[src/rtl/axis_pred_demux_pkg.sv]
// Shared types for the packet-level AXI4-Stream demultiplexer.
//   state_e   : frame state machine (idle decision / pass-through / discard)
//   frame_end : true when an accepted beat closes its frame
package axis_pred_demux_pkg;

  typedef enum logic [1:0] {
    StIdle = 2'd0,
    StPass = 2'd1,
    StDrop = 2'd2
  } state_e;

  // With tlast ignored, every beat is a complete frame.
  function automatic logic frame_end(input logic last, input bit last_enable);
    return last | ~last_enable;
  endfunction

endpackage

[src/rtl/axis_pred_demux.sv]
// Packet-level AXI4-Stream demultiplexer. Steers each frame to the output picked by the tdest of
// its first beat; frames with an out-of-range tdest are discarded whole and reported on
// drop_pulse. Every frame spends one idle cycle on the routing decision.
//
// Ports
//   clk, rst_n          clock, asynchronous active-low reset
//   s_axis_*            single input stream (tdest sampled on the first beat only)
//   m_axis_*            M_COUNT output streams; data fields are shared, tvalid is one-hot
//   drop_pulse          one-cycle pulse after a dropped frame's last beat is accepted
module axis_pred_demux
  import axis_pred_demux_pkg::*;
#(
  parameter int M_COUNT     = 4,
  parameter int DATA_WIDTH  = 64,
  parameter bit KEEP_ENABLE = (DATA_WIDTH > 8),
  parameter int KEEP_WIDTH  = (DATA_WIDTH + 7) / 8,
  parameter bit ID_ENABLE   = 1'b0,
  parameter int ID_WIDTH    = 8,
  parameter int DEST_WIDTH  = 8,
  parameter bit USER_ENABLE = 1'b1,
  parameter int USER_WIDTH  = 1,
  parameter bit LAST_ENABLE = 1'b1
) (
  input  logic                            clk,
  input  logic                            rst_n,
  input  logic [DATA_WIDTH-1:0]           s_axis_tdata,
  input  logic [KEEP_WIDTH-1:0]           s_axis_tkeep,
  input  logic                            s_axis_tvalid,
  output logic                            s_axis_tready,
  input  logic                            s_axis_tlast,
  input  logic [ID_WIDTH-1:0]             s_axis_tid,
  input  logic [DEST_WIDTH-1:0]           s_axis_tdest,
  input  logic [USER_WIDTH-1:0]           s_axis_tuser,
  output logic [M_COUNT*DATA_WIDTH-1:0]   m_axis_tdata,
  output logic [M_COUNT*KEEP_WIDTH-1:0]   m_axis_tkeep,
  output logic [M_COUNT-1:0]              m_axis_tvalid,
  input  logic [M_COUNT-1:0]              m_axis_tready,
  output logic [M_COUNT-1:0]              m_axis_tlast,
  output logic [M_COUNT*ID_WIDTH-1:0]     m_axis_tid,
  output logic [M_COUNT*USER_WIDTH-1:0]   m_axis_tuser,
  output logic                            drop_pulse
);

  localparam int SelWidth = $clog2(M_COUNT);
  // When tdest cannot encode M_COUNT, every value is a legal output.
  localparam bit AllInRange = (DEST_WIDTH < 31) && (M_COUNT >= (1 << DEST_WIDTH));
  localparam logic [DEST_WIDTH-1:0] MCountDest = DEST_WIDTH'(M_COUNT);

  // Beat packing for the shared skid registers: {data, keep, last, id, user}.
  localparam int UserLsb   = 0;
  localparam int IdLsb     = USER_WIDTH;
  localparam int LastBit   = USER_WIDTH + ID_WIDTH;
  localparam int KeepLsb   = LastBit + 1;
  localparam int DataLsb   = KeepLsb + KEEP_WIDTH;
  localparam int BeatWidth = DataLsb + DATA_WIDTH;

  state_e                state_q, state_d;
  logic [SelWidth-1:0]   sel_q, sel_d;
  logic                  drop_q, drop_d;
  logic                  ready_int_q, ready_int_early;
  logic [M_COUNT-1:0]    m_valid_q, m_valid_d;
  logic [M_COUNT-1:0]    temp_valid_q, temp_valid_d;
  logic [BeatWidth-1:0]  main_beat_q, temp_beat_q, beat_in;
  logic                  in_accept, pass_beat, last_beat, dest_in_range, main_accept;
  logic [M_COUNT-1:0]    in_valid_oh;
  logic                  load_main_in, load_temp_in, load_main_temp;

  assign last_beat     = frame_end(s_axis_tlast, LAST_ENABLE);
  assign dest_in_range = AllInRange || (s_axis_tdest < MCountDest);
  assign in_accept     = s_axis_tvalid & s_axis_tready;
  assign pass_beat     = in_accept & (state_q == StPass);
  assign in_valid_oh   = pass_beat ? (M_COUNT'(1) << sel_q) : '0;
  assign beat_in       = {s_axis_tdata, s_axis_tkeep, last_beat, s_axis_tid, s_axis_tuser};

  always_comb begin
    s_axis_tready = 1'b0;
    unique case (state_q)
      StIdle:  s_axis_tready = 1'b0;
      StPass:  s_axis_tready = ready_int_q;
      StDrop:  s_axis_tready = 1'b1;
      default: s_axis_tready = 1'b0;
    endcase
  end

  // Frame state machine: decide in IDLE without consuming the beat, then pass or discard.
  always_comb begin
    state_d = state_q;
    sel_d   = sel_q;
    drop_d  = 1'b0;
    unique case (state_q)
      StIdle: begin
        if (s_axis_tvalid) begin
          sel_d   = s_axis_tdest[SelWidth-1:0];
          state_d = dest_in_range ? StPass : StDrop;
        end
      end
      StPass: begin
        if (in_accept && last_beat) state_d = StIdle;
      end
      StDrop: begin
        if (in_accept && last_beat) begin
          drop_d  = 1'b1;
          state_d = StIdle;
        end
      end
      default: state_d = StIdle;
    endcase
  end

  always_ff @(posedge clk or negedge rst_n) begin
    if (!rst_n) begin
      state_q <= StIdle;
      sel_q   <= '0;
      drop_q  <= 1'b0;
    end else begin
      state_q <= state_d;
      sel_q   <= sel_d;
      drop_q  <= drop_d;
    end
  end

  // Skid output stage. Only the held output's tready can drain main; while ready_int_q is set
  // temp is guaranteed empty, so an incoming beat always has somewhere to go.
  assign main_accept     = |(m_valid_q & m_axis_tready);
  assign ready_int_early = main_accept | (~|m_valid_q & ~|temp_valid_q);

  always_comb begin
    m_valid_d      = m_valid_q;
    temp_valid_d   = temp_valid_q;
    load_main_in   = 1'b0;
    load_temp_in   = 1'b0;
    load_main_temp = 1'b0;
    if (ready_int_q) begin
      if (main_accept || !(|m_valid_q)) begin
        m_valid_d    = in_valid_oh;
        load_main_in = 1'b1;
      end else begin
        temp_valid_d = in_valid_oh;
        load_temp_in = 1'b1;
      end
    end else if (main_accept) begin
      m_valid_d      = temp_valid_q;
      temp_valid_d   = '0;
      load_main_temp = 1'b1;
    end
  end

  always_ff @(posedge clk or negedge rst_n) begin
    if (!rst_n) begin
      m_valid_q    <= '0;
      temp_valid_q <= '0;
      ready_int_q  <= 1'b0;
    end else begin
      m_valid_q    <= m_valid_d;
      temp_valid_q <= temp_valid_d;
      ready_int_q  <= ready_int_early;
    end
  end

  always_ff @(posedge clk) begin
    if (load_main_in) begin
      main_beat_q <= beat_in;
    end else if (load_main_temp) begin
      main_beat_q <= temp_beat_q;
    end
    if (load_temp_in) begin
      temp_beat_q <= beat_in;
    end
  end

  assign m_axis_tvalid = m_valid_q;
  assign m_axis_tdata  = {M_COUNT{main_beat_q[DataLsb +: DATA_WIDTH]}};
  assign m_axis_tkeep  = KEEP_ENABLE ? {M_COUNT{main_beat_q[KeepLsb +: KEEP_WIDTH]}} : '1;
  assign m_axis_tlast  = {M_COUNT{main_beat_q[LastBit]}};
  assign m_axis_tid    = ID_ENABLE ? {M_COUNT{main_beat_q[IdLsb +: ID_WIDTH]}} : '0;
  assign m_axis_tuser  = USER_ENABLE ? {M_COUNT{main_beat_q[UserLsb +: USER_WIDTH]}} : '0;
  assign drop_pulse    = drop_q;

endmodule

[config.mk]
export PLATFORM = asap7
export DESIGN_NAME = axis_pred_demux
export DESIGN_NICKNAME = d
export VERILOG_FILES = /design/src/rtl/axis_pred_demux_pkg.sv /design/src/rtl/axis_pred_demux.sv
export SDC_FILE = /design/constraint.sdc
export NUM_CORES = 1
export LEC_CHECK = 0
export ABC_CLOCK_PERIOD_IN_PS = 498
export BUFFER_PORTS_ARGS = -buffer_cell BUFx2_ASAP7_75t_R
export CAP_MARGIN = 20
export CORE_UTILIZATION = 49
export CORNER = WC
export CTS_CLUSTER_DIAMETER = 25
export CTS_CLUSTER_SIZE = 25
export DETAILED_ROUTE_END_ITERATION = 10
export GPL_ROUTABILITY_DRIVEN = 0
export PLACE_DENSITY = 0.82
export SYNTH_ARGS = -nofsm -noshare
export SYNTH_HDL_FRONTEND = slang
export SYNTH_SLANG_ARGS = --single-unit
[constraint.sdc]
# times in ps, capacitances in fF
create_clock -name clk -period 498 [get_ports clk]
set_input_delay 99.6 -clock clk [delete_from_list [all_inputs] [get_ports clk]]
set_output_delay 99.6 -clock clk [all_outputs]
set_load 1 [all_outputs]
[asap7_excerpts/config.mk]
# From asap7/config.mk (excerpt)
# The design's config.mk overrides what is set with ?=.
export DONT_USE_CELLS          = *x1p*_ASAP7* *xp*_ASAP7*
export DONT_USE_CELLS          += SDF* ICG*
export MIN_ROUTING_LAYER       ?= M2
export MIN_CLK_ROUTING_LAYER   ?= M4
export MAX_ROUTING_LAYER       ?= M7
[asap7_excerpts/tech.lef]
# From asap7/lef/asap7_tech_1x_201209.lef (excerpt)
LAYER M1
  TYPE ROUTING ;
  DIRECTION VERTICAL ;
  PITCH 0.036 ;
  WIDTH 0.018 ;
END M1
LAYER M2
  TYPE ROUTING ;
  DIRECTION HORIZONTAL ;
  WIDTH 0.018 ;
  PITCH 0.045 0.036 ;
END M2
LAYER M3
  TYPE ROUTING ;
  DIRECTION VERTICAL ;
  PITCH 0.036 ;
  WIDTH 0.018 ;
END M3
LAYER M4
  TYPE ROUTING ;
  DIRECTION HORIZONTAL ;
  PITCH 0.048 ;
  WIDTH 0.024 ;
END M4
LAYER M5
  TYPE ROUTING ;
  DIRECTION VERTICAL ;
  PITCH 0.048 ;
  WIDTH 0.024 ;
END M5
LAYER M6
  TYPE ROUTING ;
  DIRECTION HORIZONTAL ;
  PITCH 0.064 ;
  WIDTH 0.032 ;
END M6
LAYER M7
  TYPE ROUTING ;
  DIRECTION VERTICAL ;
  PITCH 0.064 ;
  WIDTH 0.032 ;
  TYPE ROUTING ;
  DIRECTION VERTICAL ;
END M7
# From asap7/lef/asap7sc7p5t_28_R_1x_220121a.lef (excerpt)
SITE asap7sc7p5t
  CLASS CORE ;
  SIZE 0.054 BY 0.270 ;
END asap7sc7p5t
[asap7_excerpts/setRC.tcl]
# From asap7/setRC.tcl (excerpt)
# kohm/um and fF/um, for estimates until the routed wires are extracted.
set_layer_rc -layer M2 -resistance 4.62311E-02 -capacitance 1.84542E-01
set_layer_rc -layer M3 -resistance 3.63251E-02 -capacitance 1.53955E-01
set_layer_rc -layer M4 -resistance 2.03083E-02 -capacitance 1.89434E-01
set_layer_rc -layer M5 -resistance 1.93005E-02 -capacitance 1.71593E-01
set_layer_rc -layer M6 -resistance 1.18619E-02 -capacitance 1.76146E-01
set_layer_rc -layer M7 -resistance 1.25311E-02 -capacitance 1.47030E-01
set_wire_rc -signal -resistance 3.23151E-02 -capacitance 1.73323E-01
set_wire_rc -clock -resistance 5.13971E-02 -capacitance 1.44549E-01
[asap7_excerpts/cells.lib]
/* An excerpt, not the whole library; the values are those that the flow read. It holds, for a
   selection of cell families, the type with the most total area after synthesis. Some cells of the
   worst setup path after synthesis are included. Some of that path's arcs have their delay table,
   with only the index points near the path's slews and loads. Further tables are examples, with
   their first few index points only. All files have the units and conditions of the first. Other
   cells, attributes and tables are omitted. */
/* asap7/lib/NLDM/asap7sc7p5t_INVBUF_RVT_SS_nldm_220122.lib.gz */
library (asap7sc7p5t_INVBUF_RVT_SS_nldm_211120) {
  delay_model : table_lookup;
  capacitive_load_unit (1,ff);
  leakage_power_unit : "1pW";
  time_unit : "1ps";
  voltage_unit : "1V";
  nom_temperature : 100;
  nom_voltage : 0.63;
  operating_conditions (PVT_0P63V_100C) {
    process : 1;
    temperature : 100;
    voltage : 0.63;
  }
  lu_table_template (delay_template_7x7_x1) {
    variable_1 : input_net_transition;
    variable_2 : total_output_net_capacitance;
  }
  cell (BUFx12f_ASAP7_75t_R) {
    area : 0.26244;
    pin (Y) {
      direction : output;
      function : "A";
      max_capacitance : 368.64;
      timing () {
        related_pin : "A";
        timing_sense : positive_unate;
        timing_type : combinational;
        cell_fall (delay_template_7x7_x1) {
          index_1 ("10, 20, 40, 80");
          index_2 ("5.76, 11.52");
          values ( \
            "25.4986, 28.969", \
            "29.0593, 32.5401", \
            "35.9052, 39.4659", \
            "45.8674, 49.6192" \
          );
        }
      }
    }
    pin (A) {
      direction : input;
      capacitance : 2.17579;
    }
  }
  cell (BUFx2_ASAP7_75t_R) {
    area : 0.0729;
    leakage_power () {
      value : 1885.9;
    }
    pin (Y) {
      direction : output;
      function : "A";
      max_capacitance : 92.16;
    }
    pin (A) {
      direction : input;
      capacitance : 0.5065;
    }
  }
}
/* asap7/lib/NLDM/asap7sc7p5t_OA_RVT_SS_nldm_211120.lib.gz */
library (asap7sc7p5t_OA_RVT_SS_nldm_211120) {
  lu_table_template (delay_template_7x7_x1) {
    variable_1 : input_net_transition;
    variable_2 : total_output_net_capacitance;
  }
  cell (OA211x2_ASAP7_75t_R) {
    area : 0.11664;
    pin (Y) {
      direction : output;
      function : "(A1 * B * C) + (A2 * B * C)";
      max_capacitance : 92.16;
      timing () {
        related_pin : "A2";
        timing_sense : positive_unate;
        timing_type : combinational;
        cell_fall (delay_template_7x7_x1) {
          index_1 ("10, 20");
          index_2 ("2.88, 5.76");
          values ( \
            "56.1222, 65.7965", \
            "58.554, 68.2722" \
          );
        }
      }
    }
    pin (A1) {
      direction : input;
      capacitance : 0.452518;
    }
    pin (A2) {
      direction : input;
      capacitance : 0.481403;
    }
    pin (B) {
      direction : input;
      capacitance : 0.364942;
    }
    pin (C) {
      direction : input;
      capacitance : 0.375156;
    }
  }
}
/* asap7/lib/NLDM/asap7sc7p5t_SEQ_RVT_SS_nldm_220123.lib */
library (asap7sc7p5t_SEQ_RVT_SS_nldm_220123) {
  lu_table_template (delay_template_7x7) {
    variable_1 : input_net_transition;
    variable_2 : total_output_net_capacitance;
  }
  power_lut_template (passive_power_template_7x1) {
    variable_1 : input_transition_time;
  }
  cell (DFFASRHQNx1_ASAP7_75t_R) {
    area : 0.37908;
    pin (QN) {
      direction : output;
      function : "IQN";
      max_capacitance : 46.08;
      timing () {
        related_pin : "CLK";
        timing_sense : non_unate;
        timing_type : rising_edge;
        cell_rise (delay_template_7x7) {
          index_1 ("5, 10, 20");
          index_2 ("1.44, 2.88, 5.76");
          values ( \
            "83.5419, 97.0244, 119.339", \
            "85.3986, 98.8772, 121.191", \
            "89.1247, 102.605, 124.919" \
          );
        }
      }
    }
    pin (CLK) {
      direction : input;
      capacitance : 0.433982;
    }
    pin (D) {
      direction : input;
      capacitance : 0.527811;
    }
    pin (RESETN) {
      direction : input;
      capacitance : 0.704025;
    }
    pin (SETN) {
      direction : input;
      capacitance : 1.02641;
    }
    ff (IQN,IQNN) {
      clear : "!SETN";
      clocked_on : "CLK";
      next_state : "!D";
      preset : "!RESETN";
    }
  }
  cell (DFFHQNx1_ASAP7_75t_R) {
    area : 0.2916;
    leakage_power () {
      value : 3148.24;
    }
    pin (QN) {
      direction : output;
      function : "IQN";
      max_capacitance : 46.08;
    }
    pin (CLK) {
      direction : input;
      capacitance : 0.446638;
      internal_power () {
        when : "(!D * !QN)";
        fall_power (passive_power_template_7x1) {
          index_1 ("5, 10");
          values ( \
            "0.451302, 0.449199" \
          );
        }
      }
    }
    pin (D) {
      direction : input;
      capacitance : 0.524726;
    }
    ff (IQN,IQNN) {
      clocked_on : "CLK";
      next_state : "!D";
    }
  }
}
/* asap7/lib/NLDM/asap7sc7p5t_SIMPLE_RVT_SS_nldm_211120.lib.gz */
library (asap7sc7p5t_SIMPLE_RVT_SS_nldm_211120) {
  lu_table_template (delay_template_7x7_x1) {
    variable_1 : input_net_transition;
    variable_2 : total_output_net_capacitance;
  }
  cell (NAND2x1_ASAP7_75t_R) {
    area : 0.08748;
    leakage_power () {
      value : 1019.9;
    }
    pin (Y) {
      direction : output;
      function : "(!A) + (!B)";
      max_capacitance : 46.08;
    }
    pin (A) {
      direction : input;
      capacitance : 0.924899;
    }
    pin (B) {
      direction : input;
      capacitance : 0.924444;
    }
  }
  cell (OR3x1_ASAP7_75t_R) {
    area : 0.08748;
    pin (Y) {
      direction : output;
      function : "(A) + (B) + (C)";
      max_capacitance : 46.08;
      timing () {
        related_pin : "C";
        timing_sense : positive_unate;
        timing_type : combinational;
        cell_fall (delay_template_7x7_x1) {
          index_1 ("10, 20, 40");
          index_2 ("0.72, 1.44, 2.88");
          values ( \
            "44.2832, 49.8127, 58.8612", \
            "46.2898, 51.8108, 60.8392", \
            "49.9615, 55.4759, 64.4735" \
          );
        }
      }
    }
    pin (A) {
      direction : input;
      capacitance : 0.549179;
    }
    pin (B) {
      direction : input;
      capacitance : 0.510903;
    }
    pin (C) {
      direction : input;
      capacitance : 0.511424;
    }
  }
}
Word-level counts from Yosys, hierarchy flattened
Index checks and enable logic that the tools add are counted.
Storage, ports and cells
  bits in registers: 178
  bits of input ports: 97
  output and inout bits: 334
Operators by class
  order comparisons: 1
  equal/unequal tests: 6
  shift operators: 1
  multiplexer cells: 22
  bitwise logic cells: 5
  reduce and logical (&&, ||, !) cells: 15
Operators by type and width (number)
  $mux W82: 2
  $mux W4: 7
  $reduce_or A4 Y1: 3
  $lt A8 B3 Y1 const B: 1
  $mux W1: 8
  $reduce_and A2 Y1: 4
  $mux W2: 3
  $and A4 B4 Y4: 1
  $ne A2 B1 Y1 const B: 2
  $ne A2 B2 Y1 const B: 2
  $pmux W2 S2: 1
  $reduce_bool A2 Y1: 2
  $shl A1 B2 Y4 const A: 1
  $and A1 B1 Y1: 3
  $eq A2 B1 Y1 const B: 1
  $eq A2 B2 Y1 const B: 1
  $logic_not A1 Y1: 2
  $logic_not A2 Y1: 1
  $pmux W1 S2: 1
  $reduce_or A2 Y1: 1
  $logic_and A1 B1 Y1: 1
  $logic_or A1 B1 Y1: 1
  $or A1 B1 Y1: 1

Depth between registers and ports, before layout
  depth after elaboration: 7
  depth in mapped cells: 8
  gate-level depth less buffers: 5

Worst setup path before layout
No wires, ideal clock.
  path type: register to register
  from: reg m_valid_q[0], in the netlist m_axis_tvalid[0]
  to: reg main_beat_q[10]
  setup time: 7.9 ps
  arrival: 425.2 ps
  slack: 64.8 ps
  stages on the path, launching flop included: 9
  path buffers: 3
  clock period less this slack: 433.2 ps
  path through: DFFASRHQNx1 -> AND4x2 -> INVx1 -> OA211x2 -> BUFx12f -> BUFx12f -> OR3x1 -> OA211x2 -> BUFx6f
On the way
  cells in the longest elaborated chain, start to end: 6
RTL lines
  from (decl): line axis_pred_demux.sv:61  | logic [M_COUNT-1:0] m_valid_q, m_valid_d;
  from (signal assigned): line axis_pred_demux.sv:154  | m_valid_q <= m_valid_d;
  $and A4 B4 Y4 / $reduce_or A4 Y1 (equally long branches): line axis_pred_demux.sv:124, axis_pred_demux.sv:134
  $reduce_or A4 Y1 / $logic_not A1 Y1 (equally long branches): line axis_pred_demux.sv:124, axis_pred_demux.sv:134
  $logic_or A1 B1 Y1: line axis_pred_demux.sv:134  | if (main_accept || !(|m_valid_q)) begin
  $mux W1: line axis_pred_demux.sv:134
  $mux W1: line axis_pred_demux.sv:133  | if (ready_int_q) begin
  $mux W82 / $reduce_bool A2 Y1 (equally long branches)
  to (signal assigned): line axis_pred_demux.sv:162  | main_beat_q <= beat_in;
  to (signal assigned): line axis_pred_demux.sv:164  | main_beat_q <= temp_beat_q;
  to (decl): line axis_pred_demux.sv:63  | logic [BeatWidth-1:0] main_beat_q, temp_beat_q, beat_in;
Several ways; a longest one is shown, not always the timed one.
A chain may end at the register's enable or synchronous reset.

Worst setup path after layout
  from: reg m_valid_q[3], in the netlist m_axis_tvalid[3]
  to: reg temp_beat_q[51]
On the way
  cells in the longest elaborated chain, start to end: 5
RTL lines
  $and A4 B4 Y4 / $reduce_or A4 Y1 (equally long branches): line axis_pred_demux.sv:124, axis_pred_demux.sv:134
  $reduce_or A4 Y1 / $logic_not A1 Y1 (equally long branches): line axis_pred_demux.sv:124, axis_pred_demux.sv:134
  $logic_or A1 B1 Y1 (*): line axis_pred_demux.sv:134
  $mux W1 (*): line axis_pred_demux.sv:134
  $mux W1 (*): line axis_pred_demux.sv:133
  to (signal assigned): line axis_pred_demux.sv:167  | temp_beat_q <= beat_in;
  to (decl): line axis_pred_demux.sv:63
Mark *: on every way between the ends. The rest lies on a longest branch, timed or not.

Cells and area after synthesis, for the excerpt's cell types
Instances and area
  DFFHQNx1: number 148, total area 43.157 µm²
  BUFx2: number 353, total area 25.734 µm²
  NAND2x1: number 150, total area 13.122 µm²
  OA211x2: number 75, total area 8.748 µm²
  OR3x1: number 80, total area 6.998 µm²
  DFFASRHQNx1: number 14, total area 5.307 µm²
  BUFx12f: number 3, total area 0.787 µm²
  types not in the excerpt (19): number 227, total area 18.837 µm²
  all cells: number 1050, total area 122.691 µm²

Cell delays on the worst setup path before layout
No wires, ideal clock.
Launch
  path type: register to register
  launch clock arrival: 0.0 ps
Arc by arc
  DFFASRHQNx1: arc CLK -> QN, edge in and out rise -> rise, slew at the input 0.0 ps, fanout 3, load 1.99 fF, arc delay 86.9 ps
  AND4x2: arc B -> Y, edge in and out rise -> rise, slew at the input 49.5 ps, fanout 5, load 2.68 fF, arc delay 66.9 ps
  INVx1: arc A -> Y, edge in and out rise -> fall, slew at the input 35.6 ps, fanout 1, load 0.48 fF, arc delay 15.2 ps
  OA211x2: arc A2 -> Y, edge in and out fall -> fall, slew at the input 14.8 ps, fanout 6, load 5.03 fF, arc delay 64.5 ps
  BUFx12f: arc A -> Y, edge in and out fall -> fall, slew at the input 42.2 ps, fanout 10, load 8.44 fF, arc delay 38.1 ps
  BUFx12f: arc A -> Y, edge in and out fall -> fall, slew at the input 16.0 ps, fanout 10, load 5.11 fF, arc delay 27.2 ps
  OR3x1: arc C -> Y, edge in and out fall -> fall, slew at the input 12.2 ps, fanout 1, load 0.37 fF, arc delay 42.0 ps
  OA211x2: arc C -> Y, edge in and out fall -> fall, slew at the input 15.4 ps, fanout 1, load 1.12 fF, arc delay 57.3 ps
  BUFx6f: arc A -> Y, edge in and out fall -> fall, slew at the input 22.9 ps, fanout 1, load 0.52 fF, arc delay 27.0 ps
End of the path
  arrival: 425.2 ps
  data required time: 490.1 ps
  slack: 64.8 ps

==> flow_summary.yaml <==
logic_synthesis:
  netlist_area_um2: 123
  synth_area_leaders: "DFFHQNx1, BUFx2, NAND2x1, OA211x2, OA21x2"
  ys_seq_area_share_pct: 39.5
  synth_top_area_cell: "DFFHQNx1"
  ys_top_cells_by_count: "BUFx2, NAND2x1, DFFHQNx1"
  synth.distinct_cells: 26
  avgSynthCellArea_um2: 0.117
  synth_seq_cells: 162
  postSynthCellCount: 1050
  yosysWarnings: 1
  yosysMostFrequentCell: "BUFx2"
  yosys_most_used_dff: "DFFHQNx1"
  async_flop_share_pct: 8.64
  synth_top_area_share_pct: 35.2
clock_network:
  h-tree-depth: 4
  clk_latency_ps: 124
  cts.sinks: 162
  cts_made_buffers: 17
  clock_path_buffers: 2
  clockRootBuffer: "BUFx4"
  cts_tree: "done"
  clk_pin_slew_ps: 28
power_and_ir_drop:
  ir_worst_vdd_v: 0.00560
  leakage_uw: 1.45
  power.density_mw_per_mm2: 15200
grt:
  grt_pass1_wl_um: 3910
  grt_max_degree: 79
  grt_use_total_pct: 9.31
  grt_pass1_vias: 7891
  grt_overflow: 0
worst_setup_path:
  worstPathCellList: "INVx2 -> AO22x1 -> OR4x1 -> BUFx6f -> NAND2x1 -> OA21x2"
  worst_ep_arrival_time_ps: 578
  critical_path_class: "reg -> reg"
  worst-r2r-cell-count: 6
  r2r_slack_ps: 18
  slowest_delay_ps: 102
  reg2reg_from: "m_axis_tvalid[3]$_DFFE_PN0P_"
  end_kind: "flip-flop"
  required_ps: 596
  r2r-end: "temp_beat_q[51]$_DFFE_PP_"
  crit_path_top_delay_cell: "DFFASRHQNx1"
  critPathLaunchType: "flip-flop"
  worst-path-max-fanout: 78
min_path:
  whs_endpoint: "temp_beat_q[78]$_DFFE_PP_"
  hold_class: "in -> reg"
  min-delay-start: "s_axis_tdata[60]"
  holdPathStages: 2
floorplanning:
  pin_count: 431
  die_area_um2: 318
  chipHeight_um: 17.8
  initial_utilization_pct: 49.7
  die_w_um: 17.8
  core-area_um2: 247
  rows: 58
route:
  dr.pass1.iters: 4
  vias: 8499
  antenna_left: 0
  drc: 0
  drt-wirelength-per-cell_um: 2.00
  via_per_inst: 6.65
  dr_wl_m4_um: 303
  drt-initial-drc-count: 188
  wirelength_um: 2550
  wirelength_m2_um: 912
  wl_m3_um: 1140
timing:
  fin_skew_ps: 8.97
  slew_viol_final: 0
  setup_tns_ps: 0
  clock.fmax_mhz: 2080
  final.setup.worst_slack_ps: 18.2
  relSlewSlack_pct: 15.3
  worst_hold_slack_ps: 11.3
  max_slew.worst_pin.slew_ps: 271
  finalSetupViolCount: 0
  min_period_ps: 480
  finalCritPeriodShare_pct: 96.3
  rsz0062_at_grt: "false"
  hold_viol_final: 0
flow_run:
  cap_violations: 0
placed_design:
  dp_slack_ps: 51.2
  dp_hpwl_um: 1860
  io_buffers: 390
cells_and_area:
  layout-drive-gt1-share_pct: 52.0
  n_antenna_cell: 0
  areaGrowthSynthToFinish_pct: 10.7
  nets: 1246
outcome:
  outcome: "complete, no violations"
==> worst max-delay path, delay by kind of cell, from the launching register on <==
kind | cells | cell delay, ps
buffers and inverters | 2 | 82
AND/OR/NAND/NOR | 2 | 115
flip-flops | 1 | 102
AO/OA/AOI/OAI | 2 | 87
==> logic make-up after synthesis <==
family                 after synthesis  share of synthesized area [%]
AND/OR/NAND/NOR                    242                           17.3
AO/OA/AOI/OAI                      181                           16.1
buffers and inverters              463                           27.0
flip-flops                         162                           39.5
other                                2                         0.0713
==> layout make-up <==
cell class / count / area, µm²
flip-flops and latches: 162 / 48.5
repair buffers: 413 / 30.6
tie cells: 46 / 2.01
multi-input cells: 423 / 41.0
well taps: 116 / 3.38
clock buffers: 20 / 3.99
fillers: 1253 / 111
inverters: 86 / 3.82
clock inverters: 12 / 2.42
==> per-stage QoR <==
step                instance area, µm²  util (%)  total power [µW]  std cells
floorplan                          125         -              1790       1094
global placement                   129      52.2              1780       1240
finish                             136      55.0              2060       1278
CTS                                136      54.9              2070       1276
detailed placement                 129      52.2              1800       1240
global route                       136      55.0              2140       1278
==> routing by layer <==
| metal | vias up | share of wire, % | global-route usage, % |
|---|---|---|---|
| M3 | 703 | 45 | 16.8 |
| M5 | 0 | 7.5 | 4.55 |
| M1 | 3211 | - | - |
| M4 | 244 | 12 | 4.11 |
| M7 | - | 0 | 0 |
| M2 | 4341 | 36 | 20.7 |
| M6 | 0 | 0 | 0 |
==> flip-flops by register name, indices dropped and copies added (netlist names) <==
signal,flops
temp_beat_q,74
temp_valid_q,4
ready_int_q,1
main_beat_q,74
sel_q,2
m_axis_tvalid,4
drop_pulse,1
state_q,2
==> report_power, final <==
part	total (µW)	switching [µW]	internal, µW
registers	673	81.0	591
clock network	277	132	145
logic	1110	537	571
total	2060	751	1310
==> placed cells by master (no fill, tap or decap), types with 6 or more instances in the layout <==
master	instances
DFFASRHQNx1	14
BUFx2	403
BUFx6f	6
INVx1	82
BUFx10	16
AO21x1	10
DFFHQNx1	148
AOI21x1	6
OR3x1	80
TIELOx1	32
OA21x2	77
TIEHIx1	14
NAND2x1	150
OA211x2	75
==> how the worst max path moves through the flow <==
stage | start | endpoint | slack (ps) | depth (start not counted)
2_1_floorplan | m_axis_tvalid[0]$_DFFE_PN0P_ | main_beat_q[10]$_DFFE_PP_ | 65 | 8
3_3_place_gp | m_axis_tready[2] | temp_beat_q[71]$_DFFE_PP_ | 53 | 7
3_5_place_dp | m_axis_tready[2] | temp_beat_q[80]$_DFFE_PP_ | 51 | 7
4_1_cts | state_q[0]$_DFFE_PN0P_ | s_axis_tready | 23 | 4
5_1_grt | state_q[0]$_DFFE_PN0P_ | s_axis_tready | 5 | 4
6_report | m_axis_tvalid[3]$_DFFE_PN0P_ | temp_beat_q[51]$_DFFE_PP_ | 18 | 6
==> timing repair <==
action                     CTS  global route
setup buffers                1             0
hold endpoints to repair    14             2
hold buffers                 3             2
setup endpoints to repair    1             0
gates resized for setup      0             0
Note: power is estimated with default switching activity, not from simulation.
